$ cat src/rtl/dmg_lcd_pkg.sv
// Shared DMG LCD definitions: default panel timing, framebuffer address width
// and the 2-bit pixel type used by both the transmitter and gbreader.
package dmg_lcd_pkg;

    localparam int unsigned H_ACTIVE  = 160;
    localparam int unsigned V_ACTIVE  = 144;
    localparam int unsigned H_TOTAL   = 456;
    localparam int unsigned V_TOTAL   = 154;
    localparam int unsigned H_START   = 8;
    localparam int unsigned HS_WIDTH  = 4;
    localparam int unsigned VS_LINES  = 1;
    localparam int unsigned FB_ADDR_W = 15;

    typedef logic [1:0] pixel_t;

    typedef enum logic {
        ST_IDLE,
        ST_RUN
    } tx_state_t;

endpackage

$ cat src/rtl/dmg_timing_gen.sv
// DMG line/frame timing: IDLE/RUN sequencing, hcnt/vcnt, registered syncs
// and the combinational framebuffer fetch window.
module dmg_timing_gen #(
    parameter int unsigned H_ACTIVE = dmg_lcd_pkg::H_ACTIVE,
    parameter int unsigned V_ACTIVE = dmg_lcd_pkg::V_ACTIVE,
    parameter int unsigned H_TOTAL  = dmg_lcd_pkg::H_TOTAL,
    parameter int unsigned V_TOTAL  = dmg_lcd_pkg::V_TOTAL,
    parameter int unsigned H_START  = dmg_lcd_pkg::H_START,
    parameter int unsigned HS_WIDTH = dmg_lcd_pkg::HS_WIDTH,
    parameter int unsigned VS_LINES = dmg_lcd_pkg::VS_LINES,
    parameter int unsigned HCNT_W   = $clog2(H_TOTAL),
    parameter int unsigned VCNT_W   = $clog2(V_TOTAL)
) (
    input  logic clk,
    input  logic rst,
    input  logic enable,
    output logic run,
    output logic frame_origin,
    output logic fetch,
    output logic hs,
    output logic vs,
    output logic frame_start,
    output logic busy
);
    import dmg_lcd_pkg::*;

    tx_state_t          state;
    tx_state_t          state_nxt;
    logic [HCNT_W-1:0]  hcnt;
    logic [VCNT_W-1:0]  vcnt;
    logic               line_end;
    logic               frame_end;
    logic               hs_c;
    logic               vs_c;

    assign line_end  = (hcnt == HCNT_W'(H_TOTAL - 1));
    assign frame_end = line_end && (vcnt == VCNT_W'(V_TOTAL - 1));

    always_ff @(posedge clk or posedge rst) begin
        if (rst) begin
            state <= ST_IDLE;
        end else begin
            state <= state_nxt;
        end
    end

    // enable only matters on the last cycle of a frame (or while idle)
    always_comb begin
        state_nxt = state;
        case (state)
            ST_IDLE: if (enable) state_nxt = ST_RUN;
            ST_RUN:  if (frame_end && !enable) state_nxt = ST_IDLE;
            default: state_nxt = ST_IDLE;
        endcase
    end

    always_comb begin
        run          = (state == ST_RUN);
        frame_origin = run && (hcnt == '0) && (vcnt == '0);
        hs_c         = run && (hcnt < HCNT_W'(HS_WIDTH));
        vs_c         = run && (vcnt < VCNT_W'(VS_LINES));
        fetch        = run && (vcnt < VCNT_W'(V_ACTIVE))
                           && (hcnt >= HCNT_W'(H_START - 1))
                           && (hcnt <  HCNT_W'(H_START - 1 + H_ACTIVE));
    end

    always_ff @(posedge clk or posedge rst) begin
        if (rst) begin
            hcnt <= '0;
            vcnt <= '0;
        end else if (state != ST_RUN) begin
            hcnt <= '0;
            vcnt <= '0;
        end else if (line_end) begin
            hcnt <= '0;
            vcnt <= frame_end ? '0 : vcnt + VCNT_W'(1);
        end else begin
            hcnt <= hcnt + HCNT_W'(1);
        end
    end

    always_ff @(posedge clk or posedge rst) begin
        if (rst) begin
            hs          <= 1'b0;
            vs          <= 1'b0;
            frame_start <= 1'b0;
            busy        <= 1'b0;
        end else begin
            hs          <= hs_c;
            vs          <= vs_c;
            frame_start <= frame_origin;
            busy        <= run;
        end
    end

endmodule

$ cat src/rtl/dmg_lcd_tx.sv
// DMG LCD stream transmitter: walks a 2bpp framebuffer linearly and drives
// hs/vs/d0/d1 with DMG line/frame timing, one pixel per clk.
module dmg_lcd_tx #(
    parameter int unsigned H_ACTIVE = dmg_lcd_pkg::H_ACTIVE,
    parameter int unsigned V_ACTIVE = dmg_lcd_pkg::V_ACTIVE,
    parameter int unsigned H_TOTAL  = dmg_lcd_pkg::H_TOTAL,
    parameter int unsigned V_TOTAL  = dmg_lcd_pkg::V_TOTAL,
    parameter int unsigned H_START  = dmg_lcd_pkg::H_START,
    parameter int unsigned HS_WIDTH = dmg_lcd_pkg::HS_WIDTH,
    parameter int unsigned VS_LINES = dmg_lcd_pkg::VS_LINES,
    parameter int unsigned ADDR_W   = dmg_lcd_pkg::FB_ADDR_W
) (
    input  logic                clk,
    input  logic                rst,
    input  logic                enable,
    output logic [ADDR_W-1:0]   fb_addr,
    output logic                fb_rd,
    input  dmg_lcd_pkg::pixel_t fb_q,
    output logic                hs,
    output logic                vs,
    output logic                d0,
    output logic                d1,
    output logic                frame_start,
    output logic                busy
);
    import dmg_lcd_pkg::*;

    localparam logic [ADDR_W-1:0] ADDR_LAST = ADDR_W'(H_ACTIVE * V_ACTIVE - 1);

    if (H_ACTIVE * V_ACTIVE > 2 ** ADDR_W) begin : g_addr_chk
        $error("dmg_lcd_tx: H_ACTIVE*V_ACTIVE does not fit in ADDR_W");
    end
    if (H_START < 1 || H_START < HS_WIDTH) begin : g_start_chk
        $error("dmg_lcd_tx: H_START must be >= 1 and >= HS_WIDTH");
    end
    if (H_START - 1 + H_ACTIVE > H_TOTAL || V_ACTIVE > V_TOTAL) begin : g_window_chk
        $error("dmg_lcd_tx: active window exceeds line/frame totals");
    end

    logic   run;
    logic   frame_origin;
    logic   fetch_d1;
    pixel_t pix_q;

    dmg_timing_gen #(
        .H_ACTIVE (H_ACTIVE),
        .V_ACTIVE (V_ACTIVE),
        .H_TOTAL  (H_TOTAL),
        .V_TOTAL  (V_TOTAL),
        .H_START  (H_START),
        .HS_WIDTH (HS_WIDTH),
        .VS_LINES (VS_LINES)
    ) u_timing (
        .clk          (clk),
        .rst          (rst),
        .enable       (enable),
        .run          (run),
        .frame_origin (frame_origin),
        .fetch        (fb_rd),
        .hs           (hs),
        .vs           (vs),
        .frame_start  (frame_start),
        .busy         (busy)
    );

    // Saturates on the last pixel so the final address is held through vblank.
    always_ff @(posedge clk or posedge rst) begin
        if (rst) begin
            fb_addr <= '0;
        end else if (!run || frame_origin) begin
            fb_addr <= '0;
        end else if (fb_rd && fb_addr != ADDR_LAST) begin
            fb_addr <= fb_addr + ADDR_W'(1);
        end
    end

    // fb_q belongs to the previous cycle's fetch; mask it outside the window.
    always_ff @(posedge clk or posedge rst) begin
        if (rst) begin
            fetch_d1 <= 1'b0;
            pix_q    <= '0;
        end else begin
            fetch_d1 <= fb_rd;
            pix_q    <= fetch_d1 ? fb_q : '0;
        end
    end

    assign d1 = pix_q[1];
    assign d0 = pix_q[0];

endmodule

$ cat config.mk
export PLATFORM = ihp-sg13g2
export DESIGN_NAME = dmg_lcd_tx
export DESIGN_NICKNAME = d
export VERILOG_FILES = /design/src/rtl/dmg_lcd_pkg.sv /design/src/rtl/dmg_timing_gen.sv /design/src/rtl/dmg_lcd_tx.sv
export SDC_FILE = /design/constraint.sdc
export NUM_CORES = 1
export LEC_CHECK = 0
export BUFFER_PORTS_ARGS = -buffer_cell sg13g2_buf_2
export CORE_MARGIN = 24
export CORE_UTILIZATION = 45
export CTS_BUF_LIST = sg13g2_buf_2
export DETAILED_ROUTE_END_ITERATION = 8
export HOLD_SLACK_MARGIN = 0.06
export PLACE_DENSITY = 0.69
export SLEW_MARGIN = 20
export SYNTH_ARGS = -nofsm -noshare
export SYNTH_HDL_FRONTEND = slang
export SYNTH_SLANG_ARGS = --single-unit
$ cat constraint.sdc
create_clock -name clk -period 2.7 [get_ports clk]
set_clock_uncertainty 0.15 [all_clocks]
set_input_delay 0.27 -clock clk [delete_from_list [all_inputs] [get_ports clk]]
set_output_delay 0.27 -clock clk [all_outputs]
set_load 0.01 [all_outputs]
==> key figures, run 1 <==
Timing
  – Final min period: 1863 ps
  – Slew HR: 0.8428
  – Worst slew pin tran: 394.3 ps
  – Final setup violation count: 0
  – Setup TNS: 0 ps
  – Max-fanout violation count: 0
  – Fmax: 536.8 MHz
  – RSZ-0062 raised after global routing: no
  – Final Hold Violating Endpoints: 0
  – Part of the cycle the worst path needs: 0.6900
  – Slew Viols, Final: 0

CTS
  – Total CTS buffers: 9
  – Setup Fix Bufs, Post-CTS: 0
  – Worst-path clk slew: 50 ps
  – Clock tree buffer depth: 2
  – H-tree Lvls: 3
  – Clk sinks: 40
  – Root buffer cell: buf_2
  – Post-CTS sizing: 0
  – Worst skew pair latency: 250 ps
  – TritonCTS clock tree: built

Die
  – Starting Density: 0.4662
  – # rows: 23
  – Die Y-Extent: 137.9 um
  – Tap cells: 0
  – I/O pins: 27
  – Die ar.: 19,020 sq um
  – Die W: 137.9 um
  – Core Footprint: 7804 sq um

Worst hold path
  – Worst Hold Class: flop to flop
  – Hold path cells: 1

Yosys
  – Yosys top cell by area: dfrbpq_1
  – Syn nets: 216
  – Flops & latches, synth: 40
  – Synthesized area: 3638 sq um
  – Cells after Synth: 211
  – Synth area leaders: dfrbpq_1 (54%), nor2_1 (6.4%), mux2_1 (4.0%), xnor2_1 (4.0%), or3_1 (2.8%)
  – Synth unique cells: 24
  – Seq/Total Area, Yosys: 0.5387
  – Yosys top cell area share: 0.5387
  – Syn_area_per_cell: 17.24 sq um
  – Syn. warnings: 1

Drt
  – Total Wirelength: 5.952 mm
  – Antenna-violating nets left: 0
  – DR DRC count: 0
  – DR iter-0 viols: 84
  – Wl on Metal2: 3.151 mm
  – Vias after detailed routing: 1,603
  – TritonRoute pass-1 iters: 4
  – WL/cell: 23.43 um
  – Via/cell ratio: 6.311
  – Metal4 Wirelength: 108 um
  – Uppermost routed layer: Metal4
  – Metal3 wire length: 2.692 mm

Global route
  – Initial antenna violation count: 0
  – Total gr overflow: 0
  – Largest net degree at the start of global routing: 9
  – First-pass GRT wire length: 9.453 mm
  – All-Layer GR Usage: 0.04370
  – Vias in the first global route: 1,574

Power
  – Clock power frac: 0.188
  – Cell-internal power: 847.6 uW
  – Switch share: 0.1299
  – Sequential Power Share: 0.796
  – Pleak: 250.2 nW
  – Logic pwr share: 0.016
  – Worst VDD drop: 2.122 mV
  – PD cells: 241.2 nW/um^2
  – Psw: 126.6 uW

Setup path
  – Crit path launch type: flop
  – Crit Path Class: flop to primary output
  – Largest stage delay on the critical path: 270 ps
  – Critical Path RT: 2280 ps
  – Worst Path Max Fanout: 6
  – Crit end category: primary output
  – CP max-delay cell: a221oi_1
  – Cells on worst reg2reg path: 5
  – Worst-path cell chain: or3_1 > a221oi_1 > nand2_1 > nor2b_1 > buf_2
  – Critical path arrival: 1440 ps

Cells and area
  – Fillers: 451
  – Fin nets: 261
  – Area grow syn2layout: 11.07%
  – Core Util, Final: 0.5178
  – Proportion of layout cells with a drive suffix above 1: 0.1417
  – Number of diodes: 0

Placed design
  – Number of buffers added on ports: 26
  – Gp weighted congestion: 0.5028
  – Post-DP HPWL: 4.534 mm

Run
  – Max Cap Violations: 0

Outcome
  – Status: complete, no violations
[registers in the layout (all words and copies together), names as in the netlist]
name,cells
fb_addr,15
fetch_d1,1
pix_q,2
u_timing.busy,1
u_timing.frame_start,1
u_timing.hcnt,9
u_timing.hs,1
u_timing.run,1
u_timing.vcnt,8
u_timing.vs,1
[final timing paths]
kind | from | endpoint | slack (ps)
worst max register to register | u_timing.vcnt[5] | fb_addr[8] | 970
worst min register to register | fetch_d1 | pix_q[1] | 130
worst max-delay path | u_timing.vcnt[5] | fb_rd | 840
min in group asynchronous | rst | fb_addr[6] | 220
max in group asynchronous | rst | u_timing.run | 1630
worst min-delay path | fetch_d1 | pix_q[1] | 130
[repair_timing]
item	CTS	global route
setup endpoints to repair	0	0
hold buffers	3	0
endpoints found under the hold margin	3	0
[metal layers]
| layer | global-route usage | vias to the layer above |
|---|---|---|
| Metal1 | - | 844 |
| Metal2 | 0.1123 | 732 |
| Metal3 | 0.06773 | 27 |
| Metal4 | 0 | 0 |
| Metal5 | 0 | - |
[through the flow]
step | hold WS, ps | worst slack (ps) | area, sq um | std cells | power [mW]
after floorplan | 103.1 | 1212 | 3638 | 211 | 0.7956
after global placement | 108.5 | 1064 | 3910 | 242 | 0.8019
after detailed placement | 118.0 | 1008 | 3910 | 242 | 0.8021
after CTS | 128.2 | 846.9 | 4041 | 254 | 0.9825
after global routing | 142.4 | 696.0 | 4041 | 254 | 1.006
final | 126.2 | 837.0 | 4041 | 254 | 0.9745
[cells in the mapped netlist]
master    number
and4_1         1
nand3b_1       2
or3_2          1
buf_1          5
and2_1         8
nand4_1        9
dfrbpq_1      40
o21ai_1        9
nor3_1        11
a21o_1         2
and3_1         5
nand3_1        7
a221oi_1       1
nor2b_1        3
inv_1         13
or3_1          8
nor4_1         8
nand2_1       12
a21oi_1        9
xor2_1         5
xnor2_1       10
nor2_1        32
mux2_1         8
nand2b_1       2
[critical path: cells and delay by family, from the launching register on]
family | cells | cell delay, ps
compound gates | 1 | 270
flops | 1 | 230
buf+inv | 1 | 120
simple gates | 3 | 580
[power by group through the flow]
| stage | clock network, mW | logic [mW] | registers, mW |
|---|---|---|---|
| floorplan | 0 | 0.00632 | 0.789 |
| global placement | 0 | 0.0135 | 0.788 |
| detailed placement | 0 | 0.0136 | 0.788 |
| CTS | 0.191 | 0.0163 | 0.775 |
| global route | 0.215 | 0.0174 | 0.773 |
| finish | 0.183 | 0.0157 | 0.776 |
[kinds of logic (layout without fill, tap and decap cells)]
family	count (synthesis)	count (layout)	share of synthesized area
AND/OR/NAND/NOR	109	109	0.2763
flip-flops	40	40	0.5387
buffers and inverters	18	61	0.02943
XOR/XNOR	15	15	0.05985
AO/OA/AOI/OAI	21	21	0.05586
multiplexers	8	8	0.03990
[area by class of cell]
type | instances | area (sq um) | area share
clock buffer | 9 | 81.65 | 0.02021
inverter | 13 | 70.76 | 0.01751
multi-input combinational | 153 | 1571 | 0.3889
sequential | 40 | 1960 | 0.4850
timing repair buffer | 39 | 357.4 | 0.08846
[layout by cell type, fill, tap and decap left out, drive strengths merged]
master | netlist | layout
or3 | 9 | 9
nor2b | 3 | 3
nand3 | 7 | 7
a21oi | 9 | 9
inv | 13 | 13
nand2b | 2 | 2
a221oi | 1 | 1
nand2 | 12 | 12
dfrbpq | 40 | 40
and3 | 5 | 5
a21o | 2 | 2
mux2 | 8 | 8
xnor2 | 10 | 10
nand4 | 9 | 9
nor2 | 32 | 32
buf | 5 | 45
nand3b | 2 | 2
nor3 | 11 | 11
and4 | 1 | 1
xor2 | 5 | 5
and2 | 8 | 8
o21ai | 9 | 9
nor4 | 8 | 8
dlygate4sd3 | 0 | 3
Note: power is estimated with default switching activity, not from simulation.
==> run 2: changes to the inputs <==
- clock period: 2.7 -> 1.8 ns (I/O delays scaled with it)
==> run 2 against run 1 <==
  * Wire length about the same
  * Non-clock buffer count up 6
  * Largest power group unchanged
  * Sequential share of layout area down 0.75 points
  * Cell count up 2.4%
  * Utilization up 0.81 points
  * Worst hold slack worse by 2.1 ps
  * Via count unchanged
  * Setup slack worse by 700 ps
==> key figures, run 2 (same netlist as run 1, synthesis figures left out) <==
Cells and area
  – Commonest non-fill, non-tap cell in the layout: dfrbpq_1
  – Core Util, Final: 0.5259 (+0.008137)
  – Fillers: 449 (-0.44%)
  – FF+latch area: 1960 sq um (unchanged)
  – Area occupied by multi-input gates: 1575 sq um (+0.23%)
  – Area grow syn2layout: 12.82%
  – Commonest non-fill, non-tap cells in the layout: dfrbpq_1 (40), buf_2 (35), nor2_1 (32)
  – Max reg flops: 15 (unchanged)
  – Largest register by flop count: fb_addr
  – Proportion of layout cells with a drive suffix above 1: 0.1462 (+0.004422)
  – Number of diodes: 0 (unchanged)
  – Fin nets: 267 (+2.3%)
  – Largest regs: fb_addr (15), u_timing.hcnt (9), u_timing.vcnt (8)

Global route
  – Total gr overflow: 0 (unchanged)
  – Initial antenna violation count: 0 (unchanged)
  – All-Layer GR Usage: 0.04448 (+0.0007804)
  – First-pass GRT wire length: 9.648 mm (+2.1%)
  – Vias in the first global route: 1,593 (+1.2%)
  – Largest net degree at the start of global routing: 9 (unchanged)

Drt
  – Total Wirelength: 5.953 mm (about the same)
  – Vias after detailed routing: 1,603 (unchanged)
  – Wl on Metal2: 3.228 mm (+2.4%)
  – DR DRC count: 0 (unchanged)
  – TritonRoute pass-1 iters: 4 (unchanged)
  – Via/cell ratio: 6.165 (-2.3%)
  – DR iter-0 viols: 100 (+19%)
  – WL/cell: 22.90 um (-2.3%)
  – Metal3 wire length: 2.639 mm (-2.0%)
  – Antenna-violating nets left: 0 (unchanged)
  – Metal4 Wirelength: 86 um (-20%)

CTS
  – Total CTS buffers: 9 (unchanged)
  – H-tree Lvls: 3 (unchanged)
  – Worst skew pair latency: 250 ps (about the same)
  – Worst-path clk slew: 60 ps (about the same)
  – Clk sinks: 40 (unchanged)
  – Root buffer cell: buf_2
  – Clock tree buffer depth: 2 (unchanged)
  – TritonCTS clock tree: built
  – Setup Fix Bufs, Post-CTS: 0 (unchanged)

Timing
  – Final setup slack of the worst path: 136.9 ps (-700.1 ps)
  – Final Hold Violating Endpoints: 0 (unchanged)
  – Fmax: 601.3 MHz
  – Worst slew pin tran: 313.1 ps (-81.17 ps)
  – Slew HR: 0.8751 (+0.03237)
  – Part of the cycle the worst path needs: 0.9240
  – RSZ-0062 raised after global routing: no
  – Final setup violation count: 0 (unchanged)
  – Max-fanout violation count: 0 (unchanged)
  – Slew Viols, Final: 0 (unchanged)
  – Setup TNS: 0 ps (unchanged)
  – Final min period: 1663 ps

Placed design
  – Pre-CTS WS: 240.8 ps (-767.1 ps)
  – Number of buffers added on ports: 26 (unchanged)
  – Gp weighted congestion: 0.5002 (-0.52%)
  – Post-DP HPWL: 4.650 mm (+2.5%)

Setup path
  – Crit Path Class: flop to primary output
  – Worst r2r src: u_timing.vcnt[5]
  – CP top delay family: simple AND/OR/NAND/NOR gates
  – R2R setup slack: 220 ps (-750 ps)
  – Cells on worst reg2reg path: 5 (unchanged)
  – Crit path to: fb_rd
  – Worst-path cell chain: or3_1 > a221oi_1 > buf_1 > nand2_2 > nor2b_1 > buf_2
  – Worst flop-to-flop path endpoint: fb_addr[6]
  – Worst path bufs/invs: 2 (+1)
  – Critical path arrival: 1330 ps (-110 ps)
  – Crit end category: primary output
  – Crit path launch type: flop
  – Critical Path RT: 1470 ps (-810 ps)
  – CP max-delay cell: dfrbpq_1
  – Worst path depth: 6 (+1)
  – Largest stage delay on the critical path: 230 ps (-40 ps)
  – Crit path launch: u_timing.vcnt[5]
  – Worst Path Max Fanout: 6 (unchanged)

Power
  – PD cells: 357.8 nW/um^2 (+48%)
  – Worst VDD drop: 2.353 mV (+11%)
  – Pleak: 245.7 nW (-1.8%)

Outcome
  – Status: complete, no violations

Die
  – Die Y-Extent: 137.9 um (unchanged)
  – I/O pins: 27 (unchanged)
  – Tap cells: 0 (unchanged)
  – Core Footprint: 7804 sq um (unchanged)
  – # rows: 23 (unchanged)
  – Die W: 137.9 um (unchanged)
  – Starting Density: 0.4662 (unchanged)
  – Die ar.: 19,020 sq um (unchanged)

Worst hold path
  – Worst Hold Class: flop to flop

Run
  – Max Cap Violations: 0 (unchanged)
## run 2: layer usage
metal	vias up	GRT usage	share of wire
Metal1	861	-	-
Metal2	722	0.1154	0.54
Metal3	20	0.06809	0.44
Metal4	0	0	0.014
Metal5	-	0	0
## run 2: how the worst min path moves through the flow
stage                  start        to  slack, ps  cells after the start
floorplan           fetch_d1  pix_q[1]        100                      1
global placement    fetch_d1  pix_q[1]        110                      1
detailed placement  fetch_d1  pix_q[1]        110                      1
CTS                 fetch_d1  pix_q[1]        130                      1
global route        fetch_d1  pix_q[1]        140                      1
finish              fetch_d1  pix_q[1]        120                      1
## run 2: worst reg2reg max path: stages (launching register included)
cell and delay, ps:
dfrbpq_1 230, or3_1 160, a221oi_1 190, nand4_1 320
nor4_1 210, mux2_1 200
## run 2: timing repair
action | in CTS | in global routing
resized for setup | 0 | 1
hold buffers | 3 | 0
hold endpoints to repair | 3 | 0
setup endpoints to repair | 0 | 1
## run 2: final cells by class
class / count / share of cell area
Clock buffer: 9 / 0.01989
Inverter: 13 / 0.01724
Multi-Input combinational cell: 153 / 0.3837
Sequential cell: 40 / 0.4775
Timing Repair Buffer: 45 / 0.1017
## run 2: per-stage QoR
step	power, mW	instance area, sq um	hold WS [ps]	std cells
final	1.469	4104	124.1	260
after global routing	1.510	4104	141.2	260
after CTS	1.478	4101	128.4	260
after detailed placement	1.205	3970	112.4	248
after global placement	1.205	3970	107.8	248
after floorplan	1.193	3638	103.1	211
## run 2: where the power goes
part           internal [mW]  switching, mW
combinational         0.0116         0.0140
clock                 0.0983          0.181
sequential              1.16       0.000309
total                   1.27          0.195
